## src/rtl/neuron_pkg.sv

```systemverilog
`default_nettype none
// +----------------------------------------------------------------------+
// | neuron_pkg : shared widths, function codes and saturation helper      |
// | Revision   : 1.0                                                      |
// +----------------------------------------------------------------------+
package neuron_pkg;

    localparam int DEF_DATA_W = 8;
    localparam int DEF_BETA_W = 8;

    localparam logic FUNC_LEAK      = 1'b0;
    localparam logic FUNC_INTEGRATE = 1'b1;

    typedef enum logic [1:0] {
        SAT_PASS = 2'd0,
        SAT_ZERO = 2'd1,
        SAT_MAX  = 2'd2
    } sat_e;

    // Classifies a two-guard-bit signed sum by its top two bits.
    function automatic sat_e sat_kind(input logic [1:0] i_top);
        if (i_top[1]) begin
            return SAT_ZERO;
        end else if (i_top[0]) begin
            return SAT_MAX;
        end
        return SAT_PASS;
    endfunction

endpackage
`default_nettype wire

```

## src/rtl/neuron_if.sv

```systemverilog
`default_nettype none
// +----------------------------------------------------------------------+
// | neuron_if : request/response bundle between scheduler and neuron      |
// | Revision  : 1.0                                                       |
// +----------------------------------------------------------------------+
interface neuron_if
    import neuron_pkg::*;
#(
    parameter int DATA_W = DEF_DATA_W,
    parameter int BETA_W = DEF_BETA_W
);
    logic              valid_i;
    logic [DATA_W-1:0] weight;
    logic [DATA_W-1:0] v_mem_in;
    logic [BETA_W-1:0] beta;
    logic              function_sel;
    logic [DATA_W-1:0] v_th;
    logic              valid_o;
    logic              spike;
    logic [DATA_W-1:0] v_mem_out;

    modport master (
        output valid_i, weight, v_mem_in, beta, function_sel, v_th,
        input  valid_o, spike, v_mem_out
    );

    modport slave (
        input  valid_i, weight, v_mem_in, beta, function_sel, v_th,
        output valid_o, spike, v_mem_out
    );
endinterface
`default_nettype wire

```

## src/rtl/neuron_sat_add.sv

```systemverilog
`default_nettype none
// +----------------------------------------------------------------------+
// | neuron_sat_add : unsigned + signed add clamped to [0, 2^DATA_W-1]     |
// | Revision       : 1.0                                                  |
// +----------------------------------------------------------------------+
module neuron_sat_add
    import neuron_pkg::*;
#(
    parameter int DATA_W = DEF_DATA_W
) (
    input  wire logic [DATA_W-1:0] i_v,
    input  wire logic [DATA_W-1:0] i_w,
    output logic      [DATA_W-1:0] o_sum
);

    logic signed [DATA_W+1:0] w_sum;

    assign w_sum = $signed({2'b00, i_v}) + $signed({{2{i_w[DATA_W-1]}}, i_w});

    always_comb begin
        o_sum = w_sum[DATA_W-1:0];
        case (sat_kind(w_sum[DATA_W+1:DATA_W]))
            SAT_ZERO: o_sum = '0;
            SAT_MAX:  o_sum = '1;
            default:  o_sum = w_sum[DATA_W-1:0];
        endcase
    end

endmodule
`default_nettype wire

```

## src/rtl/neuron.sv

```systemverilog
`default_nettype none
// +----------------------------------------------------------------------+
// | neuron : single LIF neuron datapath, 1-cycle latency, fully pipelined |
// |          Define NEURON_SOFT_RESET_EN for subtractive reset on spike.  |
// | Revision : 1.0                                                        |
// +----------------------------------------------------------------------+
module neuron
    import neuron_pkg::*;
#(
    parameter int DATA_W = DEF_DATA_W,
    parameter int BETA_W = DEF_BETA_W
) (
    input wire logic clock,
    input wire logic reset_n,
    neuron_if.slave  bus
);

    logic [DATA_W+BETA_W-1:0] w_prod;
    logic [DATA_W-1:0]        w_leak;
    logic [DATA_W-1:0]        w_sum;
    logic [DATA_W-1:0]        w_fire_v;
    logic                     w_fire;
    logic [DATA_W-1:0]        w_next_v;
    logic                     w_next_spike;

    logic                     r_valid;
    logic                     r_spike;
    logic [DATA_W-1:0]        r_v_mem;

    assign w_prod = {{BETA_W{1'b0}}, bus.v_mem_in} * {{DATA_W{1'b0}}, bus.beta};
    assign w_leak = DATA_W'(w_prod >> BETA_W);

    neuron_sat_add #(
        .DATA_W (DATA_W)
    ) u_sat_add (
        .i_v   (bus.v_mem_in),
        .i_w   (bus.weight),
        .o_sum (w_sum)
    );

    // A zero threshold disables firing so the neuron acts as a pure accumulator.
    assign w_fire = (bus.function_sel == FUNC_INTEGRATE) && (bus.v_th != '0)
                    && (w_sum >= bus.v_th);

`ifdef NEURON_SOFT_RESET_EN
    assign w_fire_v = w_sum - bus.v_th;
`else
    assign w_fire_v = '0;
`endif

    always_comb begin
        w_next_spike = 1'b0;
        w_next_v     = w_leak;
        if (bus.function_sel == FUNC_INTEGRATE) begin
            w_next_spike = w_fire;
            w_next_v     = w_fire ? w_fire_v : w_sum;
        end
    end

    always_ff @(posedge clock) begin
        if (!reset_n) begin
            r_valid <= 1'b0;
            r_spike <= 1'b0;
            r_v_mem <= '0;
        end else begin
            r_valid <= bus.valid_i;
            if (bus.valid_i) begin
                r_spike <= w_next_spike;
                r_v_mem <= w_next_v;
            end
        end
    end

    assign bus.valid_o   = r_valid;
    assign bus.spike     = r_spike;
    assign bus.v_mem_out = r_v_mem;

endmodule
`default_nettype wire

```

## src/flat_wrapper.sv

```systemverilog
// flat-port wrapper written by rule: the top's interface ports become plain ports
module neuron_flat import neuron_pkg::*;
#(
    parameter int DATA_W = DEF_DATA_W,
    parameter int BETA_W = DEF_BETA_W
)
  (clock, reset_n, bus_valid_i, bus_weight, bus_v_mem_in, bus_beta, bus_function_sel, bus_v_th, bus_valid_o, bus_spike, bus_v_mem_out);
  neuron_if #(.DATA_W(DATA_W), .BETA_W(BETA_W)) bus_i ();
  input wire logic clock;
  input wire logic reset_n;
  input wire logic [$bits(bus_i.valid_i)-1:0] bus_valid_i;
  input wire logic [$bits(bus_i.weight)-1:0] bus_weight;
  input wire logic [$bits(bus_i.v_mem_in)-1:0] bus_v_mem_in;
  input wire logic [$bits(bus_i.beta)-1:0] bus_beta;
  input wire logic [$bits(bus_i.function_sel)-1:0] bus_function_sel;
  input wire logic [$bits(bus_i.v_th)-1:0] bus_v_th;
  output wire logic [$bits(bus_i.valid_o)-1:0] bus_valid_o;
  output wire logic [$bits(bus_i.spike)-1:0] bus_spike;
  output wire logic [$bits(bus_i.v_mem_out)-1:0] bus_v_mem_out;
  assign bus_i.valid_i = bus_valid_i;
  assign bus_i.weight = bus_weight;
  assign bus_i.v_mem_in = bus_v_mem_in;
  assign bus_i.beta = bus_beta;
  assign bus_i.function_sel = bus_function_sel;
  assign bus_i.v_th = bus_v_th;
  assign bus_valid_o = bus_i.valid_o;
  assign bus_spike = bus_i.spike;
  assign bus_v_mem_out = bus_i.v_mem_out;
  neuron #(.DATA_W(DATA_W), .BETA_W(BETA_W)) u_core (.clock(clock), .reset_n(reset_n), .bus(bus_i));
endmodule
```

## config.mk

```make
export PLATFORM = ihp-sg13g2
export DESIGN_NAME = neuron_flat
export DESIGN_NICKNAME = d
export VERILOG_FILES = /design/src/rtl/neuron_pkg.sv /design/src/rtl/neuron_if.sv /design/src/rtl/neuron_sat_add.sv /design/src/rtl/neuron.sv /design/src/flat_wrapper.sv
export SDC_FILE = /design/constraint.sdc
export NUM_CORES = 1
export LEC_CHECK = 0
export ABC_AREA = 1
export BUFFER_PORTS_ARGS = -buffer_cell sg13g2_buf_2
export CAP_MARGIN = 20
export CORE_MARGIN = 20
export CORE_UTILIZATION = 57
export DETAILED_ROUTE_END_ITERATION = 6
export PLACE_DENSITY = 0.77
export SYNTH_ARGS = -nofsm -noshare
export SYNTH_HDL_FRONTEND = slang
export SYNTH_SLANG_ARGS = --single-unit
```

## constraint.sdc

```tcl
create_clock -name clock -period 3.5 [get_ports clock]
set_clock_uncertainty 0.1 [all_clocks]
set_input_delay 0.35 -clock clock [delete_from_list [all_inputs] [get_ports clock]]
set_output_delay 0.35 -clock clock [all_outputs]
set_load 0.005 [all_outputs]
```

# Word level (Yosys, flattened, before mapping)
# Index checks and enable logic that the tools add are counted.
# classes
multipliers	1
n_addsub	1
n_eq_ne	2
n_mux	9
reduce_logical	3
order_cmp	1
# op_table
operator	count
$mul A8 B8 Y16	1
$mux W8	2
$pmux W8 S2	1
$add A9 B8 Y10	1
$ge A8 B8 Y1	1
$reduce_bool A8 Y1	1
$mux W2	3
$mux W1	3
$eq A2 B1 Y1 const B	1
$eq A2 B2 Y1 const B	1
$logic_and A1 B1 Y1	2
# word_totals
word_cells	20
in_bits	36
ff_bits	10
output_inout_bits	10

# Logic depth before layout (Yosys ltp)
# Gate-level depths: netlist (run 1).
# depth
ltp_word	10
mapped_depth	32
depth_no_buf	31

# By module
# From an unflattened synthesis (run 1), not the netlist that was laid out.
# hier_totals
cells_unflattened	563
area_unflattened_um2	5582.5
# by_module_without_submodules
module	cells_per_inst	area_each_um2	instances	seq_area_each_um2
neuron	509	5061.8	1	489.9
neuron_sat_add	54	520.7	1	0.0

# Worst setup path after synthesis (run 1)
# Ideal clock, no wire load.
# synth_timing
kind	input to register
start	input port bus_beta[6]
end	register u_core.r_v_mem[7], in the netlist u_core.bus.v_mem_out[7]
setup_slack_ns	0.969
required_time_ns	3.278
setup_time_ns	0.122
t_arrival_ns	2.310
n_path_buf	1
path_stages	22
cell_sequence	buf_8 -> nand2_1 -> nand2_1 -> nand3b_1 -> and2_2 -> xnor2_1 -> xnor2_1 -> xnor2_1 -> xnor2_1 -> xor2_1 -> xor2_1 -> xor2_1 -> nand2_2 -> nand3_1 -> nand2_2 -> nand2_2 -> nand3_1 -> nand2_2 -> nand3_1 -> nand2_2 -> nand2_2 -> a21oi_2
# synth_between
elab_chain_cells	2
# synth_rtl
item	line_no	source
from (decl)	flat_wrapper.sv:14	input wire logic [$bits(bus_i.beta)-1:0] bus_beta;
$mul A8 B8 Y16	neuron.sv:30	assign w_prod = {{BETA_W{1'b0}}, bus.v_mem_in} * {{DATA_W{1'b0}}, bus.beta};
$mux W8	neuron.sv:54	if (bus.function_sel == FUNC_INTEGRATE) begin
to (signal assigned)	neuron.sv:69	r_v_mem <= w_next_v;
to (decl)	neuron.sv:28	logic [DATA_W-1:0] r_v_mem;
# Every way passes these cells.
# A chain may end at the register's enable or synchronous reset.

# Worst setup path after layout (run 1)
# layout_timing
start	input port bus_v_mem_in[1]
end	register u_core.r_v_mem[7], in the netlist u_core.bus.v_mem_out[7]
# layout_between
elab_chain_cells	10
elab_cells_between_ends	13
classes_between	1 x add/sub; 1 x mul; 1 x order compare; 2 x eq/ne; 7 x mux; 1 x reduce/logical
# layout_rtl
item	line_no	source
from (decl)	flat_wrapper.sv:13	input wire logic [$bits(bus_i.v_mem_in)-1:0] bus_v_mem_in;
$add A9 B8 Y10	neuron_sat_add.sv:18	assign w_sum = $signed({2'b00, i_v}) + $signed({{2{i_w[DATA_W-1]}}, i_w});
$mux W1	neuron_pkg.sv:24	end else if (i_top[0]) begin
$mux W1	neuron_pkg.sv:22	if (i_top[1]) begin
$mux W2	neuron_pkg.sv:27	return SAT_PASS;
$eq A2 B2 Y1 or $eq A2 B1 Y1 (tied branches)	neuron_sat_add.sv:22	case (sat_kind(w_sum[DATA_W+1:DATA_W]))
$pmux W8 S2	neuron_sat_add.sv:22	
$ge A8 B8 Y1	neuron.sv:43	&& (w_sum >= bus.v_th);
$logic_and A1 B1 Y1	neuron.sv:43	
$mux W8	neuron.sv:56	w_next_v = w_fire ? w_fire_v : w_sum;
$mux W8 (*)	neuron.sv:54	
# Every way passes the cells marked *; elsewhere a longest branch is shown, timed or not.

==> results of run 1 <==
## path summary, 6_finish.rpt
kind	end	startpoint	cells past startpoint
min reg2reg	u_core.bus.v_mem_out[1]$_SDFFE_PN0P_	u_core.bus.v_mem_out[1]$_SDFFE_PN0P_	2
min	u_core.bus.v_mem_out[1]$_SDFFE_PN0P_	u_core.bus.v_mem_out[1]$_SDFFE_PN0P_	2
max	u_core.bus.v_mem_out[7]$_SDFFE_PN0P_	bus_v_mem_in[1]	29
max reg2reg	u_core.bus.spike$_SDFFE_PN0P_	u_core.bus.spike$_SDFFE_PN0P_	2
## report_power, final
| group | switching, mW | total, mW | internal [mW] |
|---|---|---|---|
| combinational | 0.297 | 0.518 | 0.221 |
| sequential | 0.00461 | 0.178 | 0.174 |
| clock | 0.0250 | 0.0566 | 0.0314 |
| total | 0.327 | 0.753 | 0.426 |
## routing by layer
layer / GRT usage [%] / share of wire [%] / vias up
Metal4: 0.433 / 3.9 / 0
Metal2: 19.4 / 54 / 1445
Metal1: - / - / 1866
Metal5: 0 / 0 / -
Metal3: 12.0 / 42 / 69
## cell families after synthesis
logic type	Yosys count	share of synthesized area, %
compound gates	78	13.7
xor+xnor	66	17.2
buf+inv	91	13.7
flops	10	8.78
other cells	1	0.130
simple gates	320	46.6
## area by class of cell
cell class	count	share of cell area (%)
Inverter	71	6.76
Tie cell	10	1.25
Sequential cell	10	8.45
Multi-Input combinational cell	464	74.6
Clock buffer	3	0.751
Timing Repair Buffer	54	8.17
## flip-flops by register name, indices dropped and copies added (netlist names)
name                  flops
u_core.bus.v_mem_out      8
u_core.bus.spike          1
u_core.bus.valid_o        1
## cell usage in the layout (no fill, tap or decap), types with 2 or more instances in the layout
cell and n:
sg13g2_a21o_1 6, sg13g2_a21oi_1 40, sg13g2_a21oi_2 2, sg13g2_a22oi_1 10, sg13g2_and2_1 7, sg13g2_buf_1 9
sg13g2_buf_2 45, sg13g2_buf_4 3, sg13g2_dfrbpq_1 10, sg13g2_inv_1 68, sg13g2_inv_2 3, sg13g2_nand2_1 154
sg13g2_nand2_2 17, sg13g2_nand2b_1 13, sg13g2_nand3_1 53, sg13g2_nand3b_1 4, sg13g2_nor2_1 44, sg13g2_nor2b_1 13
sg13g2_nor3_1 4, sg13g2_nor4_1 2, sg13g2_o21ai_1 19, sg13g2_or2_1 5, sg13g2_tiehi 10, sg13g2_xnor2_1 40
sg13g2_xor2_1 26
## Yosys cell counts
cell / instances / share of area [%]
sg13g2_o21ai_1: 19 / 3.1
sg13g2_buf_2: 2 / 0.33
sg13g2_a221oi_1: 1 / 0.26
sg13g2_and3_1: 1 / 0.23
sg13g2_nand2_2: 17 / 3.3
sg13g2_a22oi_1: 10 / 1.9
sg13g2_inv_2: 3 / 0.39
sg13g2_xor2_1: 26 / 6.8
sg13g2_and2_2: 1 / 0.20
sg13g2_nor2b_1: 13 / 2.1
sg13g2_buf_1: 3 / 0.39
sg13g2_and2_1: 7 / 1.1
sg13g2_nand2_1: 154 / 20
sg13g2_or2_1: 5 / 0.81
sg13g2_nand2b_1: 13 / 2.1
sg13g2_inv_1: 68 / 6.6
sg13g2_tiehi: 1 / 0.13
sg13g2_buf_4: 5 / 1.3
sg13g2_nor2_1: 44 / 5.7
sg13g2_nand3b_1: 4 / 0.91
sg13g2_a21oi_1: 40 / 6.5
sg13g2_nand3_1: 53 / 8.6
sg13g2_a21oi_2: 2 / 0.52
sg13g2_buf_8: 9 / 3.8
sg13g2_nor4_1: 2 / 0.39
sg13g2_buf_16: 1 / 0.81
sg13g2_a21o_1: 6 / 1.4
sg13g2_nand4_1: 1 / 0.20
sg13g2_dfrbpq_1: 10 / 8.8
sg13g2_xnor2_1: 40 / 10
sg13g2_nor3_1: 4 / 0.65
sg13g2_or2_2: 1 / 0.20
## worst register-to-register path, stage by stage, from the launching register on
cell and delay (ns):
sg13g2_dfrbpq_1 0.19, sg13g2_o21ai_1 0.06, sg13g2_a21oi_1 0.08
==> load_flow_metrics.sql, run 1 <==
INSERT INTO impl_metrics (metric_group, metric, value, unit) VALUES
('run_status', 'run_status', 'complete, no violations', ''),
('route', 'wl', '10900', 'µm'),
('sta', 'fmaxAchievable', '347', 'MHz'),
('finish', 'multi_input_area', '0.00432', 'mm²'),
('finish', 'final_core_util', '62.3', '%'),
('critical_path', 'cp_common_cell', 'sg13g2_nand2_1', ''),
('sta', 'holdWs', '0.207', 'ns'),
('sta', 'finalSetupTns', '0', 'ns'),
('synthesis', 'ys_types', '32', ''),
('sta', 'grt_setup_unrepaired', 'no', ''),
('clocking', 'tritoncts', 'done', ''),
('route', 'metal3_length', '4610', 'µm'),
('die', 'die_x', '139', 'µm'),
('flow_run', 'maxCapViolCount', '0', ''),
('clocking', 'cts_post_setup_buffers_inserted', '0', ''),
('sta', 'post-route-min-period', '2.89', 'ns'),
('route', 'drc', '0', ''),
('grt', 'antenna_violations_before_repair', '0', ''),
('route', 'drt_pass1_iterations', '4', ''),
('sta', 'maxSlewHeadroom', '91.2', '%'),
('critical_path', 'worst_path_dominant_cell_family', 'simple AND/OR/NAND/NOR gates', ''),
('critical_path', 'timing.critical_path.buf_inv', '4', ''),
('sta', 'fanout_violations', '0', ''),
('sta', 'max_slew.worst_pin.slew', '0.221', 'ns'),
('critical_path', 'cp.required', '3.45', 'ns'),
('route', 'antenna_violating_nets_post_route', '0', ''),
('synthesis', 'postSynthAreaPerCell', '9.86', 'µm²'),
('synthesis', 'yosysWarningCount', '1', ''),
('sta', 'final_min_period_over_clock_period', '82.4', '%'),
('clocking', 'clk_pin_slew_worst_paths', '0.04', 'ns'),
('die', 'die_area', '0.0193', 'mm²'),
('clocking', 'ctsResizeCount', '0', ''),
('finish', 'num-nets-final', '650', ''),
('placement', 'gp_routability_congestion', '0.514', ''),
('clocking', 'cts.htree.levels', '1', ''),
('critical_path', 'critical-path-slowest-cell', 'sg13g2_xor2_1', ''),
('finish', 'n_antenna_cell', '0', ''),
('die', 'boundary_pins', '46', ''),
('finish', 'fraction_of_final_layout_cells_sized_beyond_drive_strength_1', '11.8', '%'),
('critical_path', 'critical_path.startpoint_type', 'input port', ''),
('placement', 'dp_cells', '609', ''),
('grt', 'grt_first_pass_wirelength', '18100', 'µm'),
('sta', 'endpoints_failing_hold', '0', ''),
('power', 'p_leak', '238', 'nW'),
('finish', 'final_cell_area', '0.00580', 'mm²'),
('clocking', 'clock-sinks', '10', ''),
('clocking', 'clock_tree.buffer_depth', '2', ''),
('synthesis', 'syn-cell-area', '0.00558', 'mm²'),
('finish', 'synthToLayoutAreaGrowth', '3.80', '%'),
('clocking', 'clk_latency', '0.17', 'ns'),
('die', 'fp.coreArea', '0.00930', 'mm²'),
('die', 'starting_density_of_the_core', '60.0', '%'),
('route', 'num_vias', '3380', ''),
('synthesis', 'netlist_instances', '566', ''),
('power', 'power', '0.753', 'mW'),
('finish', 'post_layout_nonfiller_instances', '612', ''),
('grt', 'largest_net_degree_at_the_start_of_global_routing', '9', ''),
('route', 'route.detailed.vias_per_inst', '5.52', ''),
('synthesis', 'synth-seq-area-share', '8.78', '%'),
('route', 'drt-wirelength-per-cell', '17.9', 'µm'),
('clocking', 'root_buffer', 'sg13g2_buf_4', ''),
('grt', 'gr-total-overflow', '0', ''),
('critical_path', 'path_class', 'in2reg', ''),
('sta', 'final.setup.worst_slack', '0.615', 'ns'),
('clocking', 'post_cts_hold_buffer_count', '0', ''),
('route', 'detailroute.wirelength.metal4', '427', 'µm'),
('critical_path', 'cp_slowest_stage_delay', '0.19', 'ns'),
('sta', 'slew_violations', '0', ''),
('placement', 'hpwlAfterDp', '9700', 'µm'),
('critical_path', 'worst-endpoint-arrival', '2.84', 'ns'),
('finish', 'fillerInstances', '569', '');
Power figures use the tool's default switching activity.
==> run 2, diff against run 1 <==
==> constraint.sdc (replaced) <==
create_clock -name clock -period 2.9 [get_ports clock]
set_clock_uncertainty 0.1 [all_clocks]
set_input_delay 0.29 -clock clock [delete_from_list [all_inputs] [get_ports clock]]
set_output_delay 0.29 -clock clock [all_outputs]
set_load 0.005 [all_outputs]
==> run 2 against run 1 <==
  * Total power increased by 21%
  * Clock power increased by 20%
  * Design area grew 0.44%
  * Critical path type unchanged
  * Critical endpoint unchanged
  * Largest cell class unchanged
==> load_flow_metrics.sql, run 2 (synthesis gave the netlist of run 1 again) <==
INSERT INTO impl_metrics (metric_group, metric, value, unit) VALUES
('sta', 'maxSlewHeadroom', '92.0', '%'),
('critical_path', 'critical_path.reg2reg.startpoint', 'u_core.bus.v_mem_out[7]$_SDFFE_PN0P_', ''),
('sta', 'final.setup.worst_slack', '0.233', 'ns'),
('grt', 'largest_net_degree_at_the_start_of_global_routing', '9', ''),
('sta', 'post-route-min-period', '2.67', 'ns'),
('finish', 'largest_register_ff_count', '8', ''),
('finish', 'fillerInstances', '573', ''),
('route', 'num_vias', '3349', ''),
('placement', 'place_area', '0.00576', 'mm²'),
('sta', 'final_min_period_over_clock_period', '92.0', '%'),
('worst_hold_path', 'worst_hold_startpoint', 'bus_valid_i', ''),
('grt', 'antenna_violations_before_repair', '0', ''),
('critical_path', 'critical_path.startpoint_type', 'input port', ''),
('run_status', 'run_status', 'complete, no violations', ''),
('critical_path', 'worst-endpoint-arrival', '2.61', 'ns'),
('power', 'power', '0.909', 'mW'),
('die', 'die_area', '0.0193', 'mm²'),
('sta', 'setup-violations-final', '0', ''),
('finish', 'fraction_of_final_layout_cells_sized_beyond_drive_strength_1', '12.1', '%'),
('critical_path', 'critPathMaxFanout', '6', ''),
('placement', 'placement.io_buffers', '45', ''),
('die', 'die_x', '139', 'µm'),
('clocking', 'clk_pin_slew_worst_paths', '0.04', 'ns'),
('die', 'taps', '0', ''),
('power', 'vdd_drop_max', '0.00255', 'V'),
('die', 'boundary_pins', '46', ''),
('placement', 'hpwlAfterDp', '9440', 'µm'),
('sta', 'finalSetupTns', '0', 'ns'),
('power', 'power_per_cell_area', '156', 'mW/mm²'),
('route', 'drc', '0', ''),
('clocking', 'post_cts_hold_buffer_count', '0', ''),
('power', 'combPwrFrac', '68.8', '%'),
('grt', 'gr-total-overflow', '0', ''),
('clocking', 'cts.htree.levels', '1', ''),
('route', 'route.detailed.vias_per_inst', '5.45', ''),
('die', 'die-height', '139', 'µm'),
('flow_run', 'maxCapViolCount', '0', ''),
('finish', 'n_antenna_cell', '0', ''),
('route', 'max_layer_used', 'Metal4', ''),
('critical_path', 'path_class', 'in2reg', ''),
('finish', 'final_cell_area', '0.00582', 'mm²'),
('critical_path', 'cp.required', '2.85', 'ns'),
('power', 'power.net_switching', '0.393', 'mW'),
('clocking', 'clock_tree.buffer_depth', '2', ''),
('clocking', 'cts-buffers-inserted', '3', ''),
('clocking', 'clock-sinks', '10', ''),
('finish', 'layout.cells.most_common_list', 'sg13g2_nand2_1, sg13g2_inv_1, sg13g2_nand3_1', ''),
('power', 'power.share.switching', '43.2', '%'),
('critical_path', 'startpoint', 'bus_v_mem_in[2]', ''),
('route', 'metal3_length', '4750', 'µm'),
('power', 'share_clk_of_total_power', '7.5', '%'),
('critical_path', 'setup.worst_path.end_class', 'register', ''),
('power', 'p_leak', '235', 'nW'),
('sta', 'max_slew.worst_pin.slew', '0.201', 'ns'),
('sta', 'fmaxAchievable', '375', 'MHz'),
('finish', 'num-nets-final', '652', ''),
('die', 'num_rows', '25', ''),
('finish', 'multi_input_area', '0.00433', 'mm²'),
('route', 'detailroute.wirelength.metal4', '241', 'µm'),
('route', 'metal2Wirelength', '5840', 'µm'),
('finish', 'mostFrequentLayoutCell', 'sg13g2_nand2_1', ''),
('sta', 'endpoints_failing_hold', '0', ''),
('route', 'drtIter0Drc', '160', ''),
('route', 'wl', '10800', 'µm'),
('placement', 'gp_routability_congestion', '0.516', ''),
('finish', 'synthToLayoutAreaGrowth', '4.26', '%'),
('sta', 'slew_violations', '0', ''),
('clocking', 'tritoncts', 'done', ''),
('grt', 'grt_usage', '7.62', '%'),
('worst_hold_path', 'hold_path_class', 'in2reg', ''),
('route', 'antenna_violating_nets_post_route', '0', ''),
('clocking', 'root_buffer', 'sg13g2_buf_4', ''),
('grt', 'grt_first_pass_wirelength', '17900', 'µm'),
('sta', 'fanout_violations', '0', ''),
('power', 'seq_power_share', '23.7', '%'),
('route', 'drt_pass1_iterations', '4', ''),
('clocking', 'clk_latency', '0.17', 'ns'),
('route', 'drt-wirelength-per-cell', '17.6', 'µm'),
('grt', 'vias_in_the_first_global_route', '3270', ''),
('finish', 'sequential_cell_area', '490', 'µm²'),
('power', 'internal_power', '0.516', 'mW'),
('die', 'starting_density_of_the_core', '60.0', '%'),
('placement', 'pre_cts_slack', '0.0701', 'ns'),
('sta', 'grt_setup_unrepaired', 'no', ''),
('die', 'fp.coreArea', '0.00930', 'mm²');
-- run 2: cell types whose count changed in the layout (fill, tap and decap cells not counted) --
cell	before	now
sg13g2_nand2_2	17	18
sg13g2_buf_4	3	4
sg13g2_nand2_1	154	153
sg13g2_buf_1	9	10
-- run 2: layout make-up --
cell class                 instances  area share, %
multi-input combinational        464           74.3
timing repair buffer              56           8.51
sequential                        10           8.42
inverter                          71           6.73
tie                               10           1.25
clock buffer                       3          0.748
-- run 2: path summary, 6_finish.rpt --
check	slack [ns]	depth (start not counted)	endpoint
setup reg to reg	2.31	2	u_core.bus.v_mem_out[7]$_SDFFE_PN0P_
hold reg to reg	0.21	2	u_core.bus.v_mem_out[0]$_SDFFE_PN0P_
hold / removal	0.19	2	u_core.bus.spike$_SDFFE_PN0P_
setup / recovery	0.23	22	u_core.bus.v_mem_out[7]$_SDFFE_PN0P_
-- run 2: power by group through the flow --
stage               clock network (mW)  registers [mW]  logic (mW)
floorplan                            0           0.217       0.519
global placement                     0           0.217       0.599
detailed placement                   0           0.218       0.617
CTS                             0.0691           0.216       0.619
global route                    0.0760           0.216       0.699
finish                          0.0681           0.215       0.626
-- run 2: metal layers --
layer   track usage (%)  up-vias
Metal3             12.1       52
Metal2             19.2     1430
Metal5                0        -
Metal4           0.0481        0
Metal1                -     1867
-- run 2: per-stage QoR --
stage / cells / hold slack, ns / utilization [%]
2_1_floorplan: 575 / 0.189 / -
3_3_place_gp: 610 / 0.194 / 61.9
3_5_place_dp: 610 / 0.199 / 61.9
4_1_cts: 613 / 0.188 / 62.4
5_1_grt: 614 / 0.189 / 62.6
6_report: 614 / 0.190 / 62.6
-- run 2: critical path: stages --
cell and delay, ns:
sg13g2_buf_2 0.11, sg13g2_nand2_1 0.10, sg13g2_nand2_1 0.05, sg13g2_nand3b_1 0.12, sg13g2_and2_2 0.12, sg13g2_xnor2_1 0.11, sg13g2_xnor2_1 0.16, sg13g2_xnor2_1 0.17
sg13g2_xnor2_1 0.15, sg13g2_xor2_1 0.16, sg13g2_xor2_1 0.16, sg13g2_xor2_1 0.19, sg13g2_nand2_2 0.09, sg13g2_nand3_1 0.05, sg13g2_nand2_2 0.06, sg13g2_nand2_2 0.04
sg13g2_nand3_1 0.13, sg13g2_nand2_2 0.06, sg13g2_nand3_1 0.12, sg13g2_nand2_2 0.06, sg13g2_nand2_2 0.05, sg13g2_a21oi_2 0.05
-- run 2: repair_timing --
action	in CTS	in global routing
setup buffers	0	1
setup endpoints to repair	0	3
resized for setup	0	3
==> run 3, diff against run 2 <==
--- a/config.mk
+++ b/config.mk
@@ -12,6 +12,7 @@
 export CORE_UTILIZATION = 57
 export DETAILED_ROUTE_END_ITERATION = 6
 export PLACE_DENSITY = 0.77
+export REMOVE_ABC_BUFFERS = 1
 export SYNTH_ARGS = -nofsm -noshare
 export SYNTH_HDL_FRONTEND = slang
 export SYNTH_SLANG_ARGS = --single-unit
==> constraint.sdc (replaced) <==
create_clock -name clock -period 2.9 [get_ports clock]
set_clock_uncertainty 0.1 [all_clocks]
set_input_delay 0.29 -clock clock [delete_from_list [all_inputs] [get_ports clock]]
set_output_delay 0.29 -clock clock [all_outputs]
set_load 0.05 [all_outputs]
==> run 3 against run 2 <==
  * Design area up 0.53%
  * Sequential share of layout area about the same
  * Hold slack better by 0.019 ns
  * Global-route usage down 0.40 points
  * Wire length down 2.6%
  * Non-clock buffer count up 3
  * Largest cell class unchanged
  * Highest routed layer unchanged
==> load_flow_metrics.sql, run 3 (synthesis gave the netlist of run 1 again) <==
INSERT INTO impl_metrics (metric_group, metric, value, unit) VALUES
('critical_path', 'cp_slowest_stage_delay', '0.19', 'ns'),
('die', 'num_rows', '25', ''),
('grt', 'vias_in_the_first_global_route', '3384', ''),
('power', 'power_per_cell_area', '160', 'mW/mm²'),
('clocking', 'tritoncts', 'done', ''),
('sta', 'holdWs', '0.209', 'ns'),
('sta', 'max_slew.worst_pin.slew', '0.196', 'ns'),
('critical_path', 'timing.critical_path.buf_inv', '2', ''),
('critical_path', 'cp.required', '2.84', 'ns'),
('grt', 'gr-total-overflow', '0', ''),
('sta', 'final_min_period_over_clock_period', '91.8', '%'),
('finish', 'layout.cells.most_common_list', 'sg13g2_nand2_1, sg13g2_inv_1, sg13g2_nand3_1', ''),
('critical_path', 'worst-path-stages', '29', ''),
('grt', 'grt_usage', '7.22', '%'),
('power', 'vdd_drop_max', '0.00159', 'V'),
('critical_path', 'critical_path.startpoint_type', 'input port', ''),
('route', 'route.detailed.vias_per_inst', '5.50', ''),
('sta', 'maxSlewHeadroom', '92.2', '%'),
('grt', 'largest_net_degree_at_the_start_of_global_routing', '9', ''),
('finish', 'synthToLayoutAreaGrowth', '4.81', '%'),
('die', 'starting_density_of_the_core', '60.0', '%'),
('sta', 'endpoints_failing_hold', '0', ''),
('grt', 'grt_first_pass_wirelength', '17400', 'µm'),
('clocking', 'cts-buffers-inserted', '3', ''),
('critical_path', 'worst_path_dominant_cell_family', 'simple AND/OR/NAND/NOR gates', ''),
('placement', 'hpwlAfterDp', '9250', 'µm'),
('finish', 'fraction_of_final_layout_cells_sized_beyond_drive_strength_1', '12.5', '%'),
('route', 'antenna_violating_nets_post_route', '0', ''),
('worst_hold_path', 'hold_path_depth', '2', ''),
('route', 'drc', '0', ''),
('die', 'die_area', '0.0193', 'mm²'),
('sta', 'setup-violations-final', '0', ''),
('critical_path', 'worst-endpoint-arrival', '2.61', 'ns'),
('placement', 'gp_routability_congestion', '0.542', ''),
('route', 'drt_pass1_iterations', '4', ''),
('clocking', 'clock-sinks', '10', ''),
('finish', 'largest_register_ff_count', '8', ''),
('clocking', 'cts.htree.levels', '1', ''),
('die', 'die_x', '139', 'µm'),
('finish', 'mostFrequentLayoutCell', 'sg13g2_nand2_1', ''),
('die', 'fp.coreArea', '0.00930', 'mm²'),
('placement', 'placement.io_buffers', '45', ''),
('clocking', 'clk_latency', '0.16', 'ns'),
('critical_path', 'setup.worst_path.end_class', 'register', ''),
('power', 'power', '0.935', 'mW'),
('finish', 'num-nets-final', '655', ''),
('die', 'boundary_pins', '46', ''),
('die', 'taps', '0', ''),
('route', 'drtIter0Drc', '142', ''),
('flow_run', 'maxCapViolCount', '0', ''),
('sta', 'fanout_violations', '0', ''),
('clocking', 'clk_pin_slew_worst_paths', '0.04', 'ns'),
('die', 'die-height', '139', 'µm'),
('finish', 'n_antenna_cell', '0', ''),
('route', 'wl', '10600', 'µm'),
('grt', 'antenna_violations_before_repair', '0', ''),
('critical_path', 'worst-r2r-cell-count', '2', ''),
('critical_path', 'path_class', 'in2reg', ''),
('route', 'num_vias', '3395', ''),
('clocking', 'clock_tree.buffer_depth', '2', ''),
('clocking', 'root_buffer', 'sg13g2_buf_4', ''),
('sta', 'fmaxAchievable', '376', 'MHz'),
('critical_path', 'critPathMaxFanout', '8', ''),
('worst_hold_path', 'hold_path_class', 'reg2reg', ''),
('run_status', 'run_status', 'complete, no violations', ''),
('sta', 'post-route-min-period', '2.66', 'ns'),
('route', 'drt-wirelength-per-cell', '17.1', 'µm'),
('power', 'p_leak', '238', 'nW'),
('critical_path', 'cp_common_cell', 'sg13g2_nand2_1', ''),
('clocking', 'post_cts_hold_buffer_count', '0', ''),
('sta', 'slew_violations', '0', ''),
('critical_path', 'critical-path-slowest-cell', 'sg13g2_nand3_1', '');
[run 3: changes by cell type in the layout (fill, tap and decap cells not counted)]
cell and delta:
sg13g2_buf_1 +2, sg13g2_buf_2 +1, sg13g2_nand2_1 -1, sg13g2_nand2_2 +1, sg13g2_nor2_1 -1, sg13g2_nor2_2 +1
[run 3: layout make-up]
class	count	area, µm²
multi-input cells	464	4330
fillers	549	3450
repair buffers	59	519
flip-flops and latches	10	490
inverters	71	392
tie cells	10	72.6
clock buffers	3	43.5
[run 3: where the power goes]
part,internal (mW),total [mW],switching [mW]
clock,0.0379,0.0655,0.0275
combinational,0.272,0.655,0.383
sequential,0.210,0.215,0.00514
total,0.519,0.935,0.416
[run 3: what timing repair did]
| item | 4_1_cts | 5_1_grt |
|---|---|---|
| setup endpoints to repair | 0 | 3 |
| endpoints found under the hold margin | 0 | 0 |
| setup buffers | 0 | 4 |
| resized for setup | 0 | 6 |
[run 3: through the flow]
stage | worst slack, ns | cell area, µm² | setup TNS (ns) | std cells | utilization, %
floorplan | 0.498 | 5280 | 0 | 555 | -
global placement | 0.155 | 5760 | 0 | 610 | 61.9
detailed placement | 0.0225 | 5760 | 0 | 610 | 61.9
CTS | 0.193 | 5800 | 0 | 613 | 62.4
global route | -0.0120 | 5850 | -0.0236 | 617 | 62.9
finish | 0.238 | 5850 | 0 | 617 | 62.9
[run 3: worst paths after layout]
| kind | start | endpoint | slack [ns] |
|---|---|---|---|
| max | bus_beta[6] | u_core.bus.v_mem_out[7]$_SDFFE_PN0P_ | 0.24 |
| min | u_core.bus.v_mem_out[0]$_SDFFE_PN0P_ | u_core.bus.v_mem_out[0]$_SDFFE_PN0P_ | 0.21 |
| max reg2reg | u_core.bus.spike$_SDFFE_PN0P_ | u_core.bus.spike$_SDFFE_PN0P_ | 2.33 |
| min reg2reg | u_core.bus.v_mem_out[0]$_SDFFE_PN0P_ | u_core.bus.v_mem_out[0]$_SDFFE_PN0P_ | 0.21 |
[run 3: tightest hold or removal path: stages (launching register included)]
cell and delay [ns]:
sg13g2_dfrbpq_1 0.18, sg13g2_nand2_1 0.04, sg13g2_a22oi_1 0.06
[run 3: layer usage]
metal | wire length, µm | up-vias | track usage, %
Metal4 | 262 | 0 | 0
Metal1 | - | 1878 | -
Metal5 | 0 | - | 0
Metal2 | 5470 | 1471 | 16.6
Metal3 | 4810 | 46 | 12.7
